## config.mk

```make
export PLATFORM = asap7
export DESIGN_NAME = sop_mac_sequencer_flat
export DESIGN_NICKNAME = d
export VERILOG_FILES = /design/src/rtl/sop_mac_sequencer_if.sv /design/src/rtl/sop_mac_sequencer.sv /design/src/flat_wrapper.sv
export SDC_FILE = /design/constraint.sdc
export NUM_CORES = 1
export LEC_CHECK = 0
export ABC_CLOCK_PERIOD_IN_PS = 1260
export BUFFER_PORTS_ARGS = -buffer_cell BUFx2_ASAP7_75t_R
export CORE_MARGIN = 3
export CORE_UTILIZATION = 50
export CORNER = WC
export CTS_CLUSTER_SIZE = 28
export DETAILED_ROUTE_END_ITERATION = 10
export GPL_ROUTABILITY_DRIVEN = 0
export PLACE_DENSITY = 0.77
export SETUP_SLACK_MARGIN = 30.0
export SYNTH_ARGS = -nofsm -noshare
export SYNTH_HDL_FRONTEND = slang
export SYNTH_SLANG_ARGS = --single-unit
```

## constraint.sdc

```tcl
# times in ps, capacitances in fF
create_clock -name CLK -period 1260 [get_ports CLK]
set_clock_uncertainty 15 [all_clocks]
set_input_delay 315 -clock CLK [delete_from_list [all_inputs] [get_ports CLK]]
set_output_delay 315 -clock CLK [all_outputs]
set_load 2 [all_outputs]
```

## src/rtl/sop_mac_sequencer_if.sv

```systemverilog
// rtl/sop_mac_sequencer_if.sv - sample, result and coefficient signals of the SOP MAC sequencer
//
// Purpose: bundles the coefficient write port, the sample valid/ready input
// and the result valid/ready output of sop_mac_sequencer.
// Ports (signals):
//   coef_we/coef_addr/coef_data  coefficient write request
//   coef_err                     write dropped because the engine was busy
//   in_valid/in_ready/data_in    sample handshake
//   out_valid/out_ready/adder_out result handshake
//   busy                         engine is not idle
// Modports: master = sample/coef producer and result consumer, slave = engine.

interface sop_mac_sequencer_if #(
  parameter int width = 4,
  parameter int AW    = 2,
  parameter int ACC_W = 2*width+1+AW
);
  logic             coef_we;
  logic [AW-1:0]    coef_addr;
  logic [width:0]   coef_data;
  logic             coef_err;
  logic             in_valid;
  logic             in_ready;
  logic [width-1:0] data_in;
  logic             out_valid;
  logic             out_ready;
  logic [ACC_W-1:0] adder_out;
  logic             busy;

  modport master (
    output coef_we, coef_addr, coef_data, in_valid, data_in, out_ready,
    input  coef_err, in_ready, out_valid, adder_out, busy
  );

  modport slave (
    input  coef_we, coef_addr, coef_data, in_valid, data_in, out_ready,
    output coef_err, in_ready, out_valid, adder_out, busy
  );
endinterface

```

## src/rtl/sop_mac_sequencer.sv

```systemverilog
// rtl/sop_mac_sequencer.sv - time-multiplexed sum-of-products (FIR) engine
//
// Purpose: owns a TAPS-deep sample delay line and a writable coefficient bank,
// and computes sum(coef[k]*line[k]) with one shared multiplier/accumulator
// sequenced over TAPS cycles per accepted sample.
// Ports:
//   CLK    rising-edge clock
//   RESET  asynchronous active-low reset
//   bus    sop_mac_sequencer_if.slave (coefficient writes, sample in, result out)

module sop_mac_sequencer #(
  parameter int width = 4,
  parameter int AW    = 2,
  parameter int ACC_W = 2*width+1+AW
) (
  input  logic                  CLK,
  input  logic                  RESET,
  sop_mac_sequencer_if.slave    bus
);
  localparam int TAPS = 2**AW;

  typedef enum logic [1:0] {IDLE, MAC, DONE} state_t;

  state_t            state;
  logic [width-1:0]  line [TAPS];
  logic [width:0]    coef [TAPS];
  logic [ACC_W-1:0]  acc;
  logic [AW-1:0]     idx;
  logic [2*width:0]  prod;
  logic [ACC_W-1:0]  acc_next;

  // Both operands widened to the full product width so the multiply is
  // evaluated at 2*width+1 bits.
  assign prod     = {{width{1'b0}}, coef[idx]} * {{(width+1){1'b0}}, line[idx]};
  assign acc_next = acc + ACC_W'(prod);

  assign bus.in_ready = (state == IDLE);
  assign bus.busy     = (state != IDLE);

  always_ff @(posedge CLK or negedge RESET) begin
    if (!RESET) begin
      state         <= IDLE;
      for (int k = 0; k < TAPS; k++) begin
        line[k] <= '0;
        coef[k] <= '0;
      end
      acc           <= '0;
      idx           <= '0;
      bus.adder_out <= '0;
      bus.out_valid <= 1'b0;
      bus.coef_err  <= 1'b0;
    end else begin
      bus.coef_err <= 1'b0;
      case (state)
        IDLE: begin
          // A write and an accept in the same cycle are both taken; the MAC
          // reads the bank only from the next cycle on, so it sees the new value.
          if (bus.coef_we) coef[bus.coef_addr] <= bus.coef_data;
          if (bus.in_valid) begin
            line[0] <= bus.data_in;
            for (int k = 1; k < TAPS; k++) line[k] <= line[k-1];
            acc   <= '0;
            idx   <= '0;
            state <= MAC;
          end
        end
        MAC: begin
          bus.coef_err <= bus.coef_we;
          acc          <= acc_next;
          idx          <= idx + AW'(1);
          if (idx == AW'(TAPS-1)) begin
            bus.adder_out <= acc_next;
            bus.out_valid <= 1'b1;
            state         <= DONE;
          end
        end
        DONE: begin
          bus.coef_err <= bus.coef_we;
          if (bus.out_ready) begin
            bus.out_valid <= 1'b0;
            state         <= IDLE;
          end
        end
        default: state <= IDLE;
      endcase
    end
  end
endmodule

```

## src/flat_wrapper.sv

```systemverilog
// flat-port wrapper written by rule: the top's interface ports become plain ports
module sop_mac_sequencer_flat 
#(
  parameter int width = 4,
  parameter int AW    = 2,
  parameter int ACC_W = 2*width+1+AW
)
  (CLK, RESET, bus_coef_we, bus_coef_addr, bus_coef_data, bus_in_valid, bus_data_in, bus_out_ready, bus_coef_err, bus_in_ready, bus_out_valid, bus_adder_out, bus_busy);
  sop_mac_sequencer_if #(.width(width), .AW(AW), .ACC_W(ACC_W)) bus_i ();
  input  logic CLK;
  input  logic RESET;
  input wire logic [$bits(bus_i.coef_we)-1:0] bus_coef_we;
  input wire logic [$bits(bus_i.coef_addr)-1:0] bus_coef_addr;
  input wire logic [$bits(bus_i.coef_data)-1:0] bus_coef_data;
  input wire logic [$bits(bus_i.in_valid)-1:0] bus_in_valid;
  input wire logic [$bits(bus_i.data_in)-1:0] bus_data_in;
  input wire logic [$bits(bus_i.out_ready)-1:0] bus_out_ready;
  output wire logic [$bits(bus_i.coef_err)-1:0] bus_coef_err;
  output wire logic [$bits(bus_i.in_ready)-1:0] bus_in_ready;
  output wire logic [$bits(bus_i.out_valid)-1:0] bus_out_valid;
  output wire logic [$bits(bus_i.adder_out)-1:0] bus_adder_out;
  output wire logic [$bits(bus_i.busy)-1:0] bus_busy;
  assign bus_i.coef_we = bus_coef_we;
  assign bus_i.coef_addr = bus_coef_addr;
  assign bus_i.coef_data = bus_coef_data;
  assign bus_i.in_valid = bus_in_valid;
  assign bus_i.data_in = bus_data_in;
  assign bus_i.out_ready = bus_out_ready;
  assign bus_coef_err = bus_i.coef_err;
  assign bus_in_ready = bus_i.in_ready;
  assign bus_out_valid = bus_i.out_valid;
  assign bus_adder_out = bus_i.adder_out;
  assign bus_busy = bus_i.busy;
  sop_mac_sequencer #(.width(width), .AW(AW), .ACC_W(ACC_W)) u_core (.CLK(CLK), .RESET(RESET), .bus(bus_i));
endmodule
```

==> impl_metrics.ini <==
[critical_path]
start_kind = flip-flop
path_class = flip-flop to flip-flop
endpoint_kind = flip-flop
worstPathMaxFanout = 13
path_depth = 19
cp.required_ps = 1305
crit_family = adder cells
max_stage_delay_ps = 142
r2r_start = u_core.idx[1]$_DFFE_PN0P_
crit_arrival_ps = 1170
reg2reg_depth = 19
slowest_stage = DFFASRHQNx1
path_cells = INVx1 > OA211x2 > OR2x2 > AND2x2 > XNOR2x2 > XNOR2x2 > FAx1 > FAx1 > INVx1 > FAx1 > INVx1 > FAx1 > INVx1 > MAJx2 > OAI21x1 > MAJx2 > AO21x2 > AO21x1 > AO211x2
startpoint = u_core.idx[1]$_DFFE_PN0P_
crit_buf_inv = 4

[cts]
htreeDepth = 3
clk_pin_slew_ps = 30
cts_made_buffers = 9
cts_tree = built
cts_buffer_depth = 2
clk_latency_ps = 89
cts_root_buf = BUFx4
cts-resized-gates = 0
postCtsSetupRepairBufs = 0
clkSinkCount = 64
hold_buffers = 0

[finish]
fin_area_um2 = 66.7
drive_gt1_share_pct = 29.9
antenna_cells = 0
nets = 545
fin_util_pct = 58.4
nFillCells = 588
area_growth_pct = 11.7

[sta]
setup_viol = 0
holdWs_ps = 69.7
finalCritPeriodShare_pct = 89.3
finalHoldViolations = 0
fmax_ghz = 0.889
layout_min_cycle_time_ps = 1125
worst_slew_pin_slew_ps = 202
setup-tns-final_ps = 0
slew_headroom_pct = 36.7
slew_viol_final = 0
grt_setup_unrepaired = false

[global_route]
grt_max_degree = 43
grt_pass1_wl_um = 1750
grt_overflow = 0
grt_most_used_layer = M2
grtUsagem2_pct = 9.88
grt_pass1_vias = 3580
grt.m3_usage_pct = 9.47
grt_use_m4_pct = 1.94
globalRouteTotalUtil_pct = 4.61

[synth]
avgSynthCellArea_um2 = 0.137
synth_area_um2 = 59.7
synth-seq-cells = 64
synth_top_cell_by_area = DFFASRHQNx1
yosysWarningCount = 1
synth_top_area_share_pct = 40.6
syn_inst = 435
synthTopCellsByArea = DFFASRHQNx1, NAND2x1, AO21x1
ys_types = 39
synth_seq_area_share_pct = 40.6

[routing]
dr.pass1.iters = 4
wl_per_cell_um = 1.75
final_antenna_net_count = 0
drt-total-wl_um = 1050
drt_iter0_markers = 140
drc = 0
num_vias = 3802
avgViaCountPerCell = 6.35

[hold_path]
hp-start = u_core.acc[6]$_DFFE_PN0P_
hold_path_class = flip-flop to flip-flop
whs_path_depth = 1

[place]
dpl-instance-area_um2 = 65.0
portBuffers = 30
place_hpwl_um = 823

[floorplan]
rows = 39
die_y_um = 16.9
coreArea_um2 = 114
dieArea_um2 = 286
ios = 31
initial_core_util_pct = 52.2
die_w_um = 16.9

[job]
cap_violations = 0

[run_status]
outcome = finished clean
-- per-layer routing --
layer  vias up  wire, um
M1        1479         -
M2        2148       379
M3         144       544
M4          31       101
M5           0        23
M6           0         0
M7           -         0
-- synthesized netlist by cell type (all sizes together) --
| library cell | instances |
|---|---|
| AO221 | 3 |
| OA211 | 18 |
| OR2 | 15 |
| AND2 | 22 |
| FA | 12 |
| AO22 | 1 |
| OA21 | 22 |
| OAI22 | 7 |
| NAND2 | 46 |
| AO32 | 5 |
| XOR2 | 5 |
| DFFASRHQN | 64 |
| AND4 | 3 |
| OR3 | 4 |
| TIEHI | 1 |
| AO21 | 37 |
| OAI21 | 3 |
| OR4 | 1 |
| AO211 | 1 |
| MAJ | 6 |
| AOI211 | 2 |
| INV | 64 |
| XNOR2 | 17 |
| OA22 | 1 |
| AOI21 | 6 |
| BUF | 25 |
| AOI221 | 1 |
| NOR2 | 31 |
| AOI22 | 1 |
| AND3 | 10 |
| AND5 | 1 |
-- final cells by class --
| class | count | area [um^2] | area share [%] |
|---|---|---|---|
| tap | 78 | 2.27 | 3.41 |
| clock buffer | 13 | 1.55 | 2.32 |
| tie | 64 | 2.80 | 4.20 |
| multi-input combinational | 281 | 30.4 | 45.6 |
| inverter | 64 | 2.80 | 4.20 |
| timing repair buffer | 33 | 2.43 | 3.65 |
| sequential | 64 | 24.3 | 36.4 |
| clock inverter | 2 | 0.146 | 0.219 |
-- flip-flops by register name, summed over array words and instances, names as in the netlist --
signal,flops
u_core.idx,2
u_core.bus.coef_err,1
u_core.acc,11
u_core.line,16
u_core.state,2
u_core.bus.adder_out,11
u_core.bus.out_valid,1
u_core.coef,20
-- layout by cell type (no fill, tap or decap), drive strengths merged --
cell type | netlist | routed
INV | 64 | 66
DFFASRHQN | 64 | 64
TIEHI | 1 | 64
NAND2 | 46 | 46
BUF | 25 | 46
AO21 | 37 | 37
NOR2 | 31 | 31
AND2 | 22 | 22
OA21 | 22 | 22
OA211 | 18 | 18
XNOR2 | 17 | 17
OR2 | 15 | 15
FA | 12 | 12
AND3 | 10 | 10
OAI22 | 7 | 7
MAJ | 6 | 6
AOI21 | 6 | 6
AO32 | 5 | 5
XOR2 | 5 | 5
OR3 | 4 | 4
OAI21 | 3 | 3
AND4 | 3 | 3
AO221 | 3 | 3
AOI211 | 2 | 2
AND5 | 1 | 1
AO211 | 1 | 1
AOI22 | 1 | 1
AO22 | 1 | 1
OR4 | 1 | 1
OA22 | 1 | 1
AOI221 | 1 | 1
-- path summary, 6_finish.rpt --
path                                                     to  slack [ps]
min in group asynchronous       u_core.line[14]$_DFFE_PN0P_         238
max in group asynchronous        u_core.coef[7]$_DFFE_PN0P_         815
worst max-delay path              u_core.acc[9]$_DFFE_PN0P_         135
worst min-delay path              u_core.acc[6]$_DFFE_PN0P_          70
worst max register to register    u_core.acc[9]$_DFFE_PN0P_         135
worst min register to register    u_core.acc[6]$_DFFE_PN0P_          70
-- logic make-up (layout without fill, tap and decap cells) --
| logic type | after synthesis | in the layout | share of synthesized area, % |
|---|---|---|---|
| compound gates | 108 | 108 | 20.0 |
| xor+xnor | 22 | 22 | 5.96 |
| fa+ha+maj | 18 | 18 | 5.42 |
| buf+inv | 89 | 112 | 8.28 |
| flops | 64 | 64 | 40.6 |
| other cells | 1 | 64 | 0.0733 |
| simple gates | 133 | 133 | 19.6 |
-- stage by stage --
| stage | instances | setup slack [ps] |
|---|---|---|
| 2_1_floorplan | 498 | 233 |
| 3_3_place_gp | 584 | 169 |
| 3_5_place_dp | 584 | 144 |
| 4_1_cts | 599 | 138 |
| 5_1_grt | 599 | 95.4 |
| 6_report | 599 | 135 |
-- worst register-to-register path, stage delays in order (launching register included) --
cell	delay, ps
DFFASRHQNx1	142
INVx1	79
OA211x2	87
OR2x2	52
AND2x2	42
XNOR2x2	46
XNOR2x2	57
FAx1	81
FAx1	91
INVx1	33
FAx1	48
INVx1	30
FAx1	46
INVx1	28
MAJx2	49
OAI21x1	22
MAJx2	37
AO21x2	36
AO21x1	33
AO211x2	43
Power is left out: the tool's default activity adds up to more than one toggle a clock period on the data nets, which glitch-free logic cannot reach.
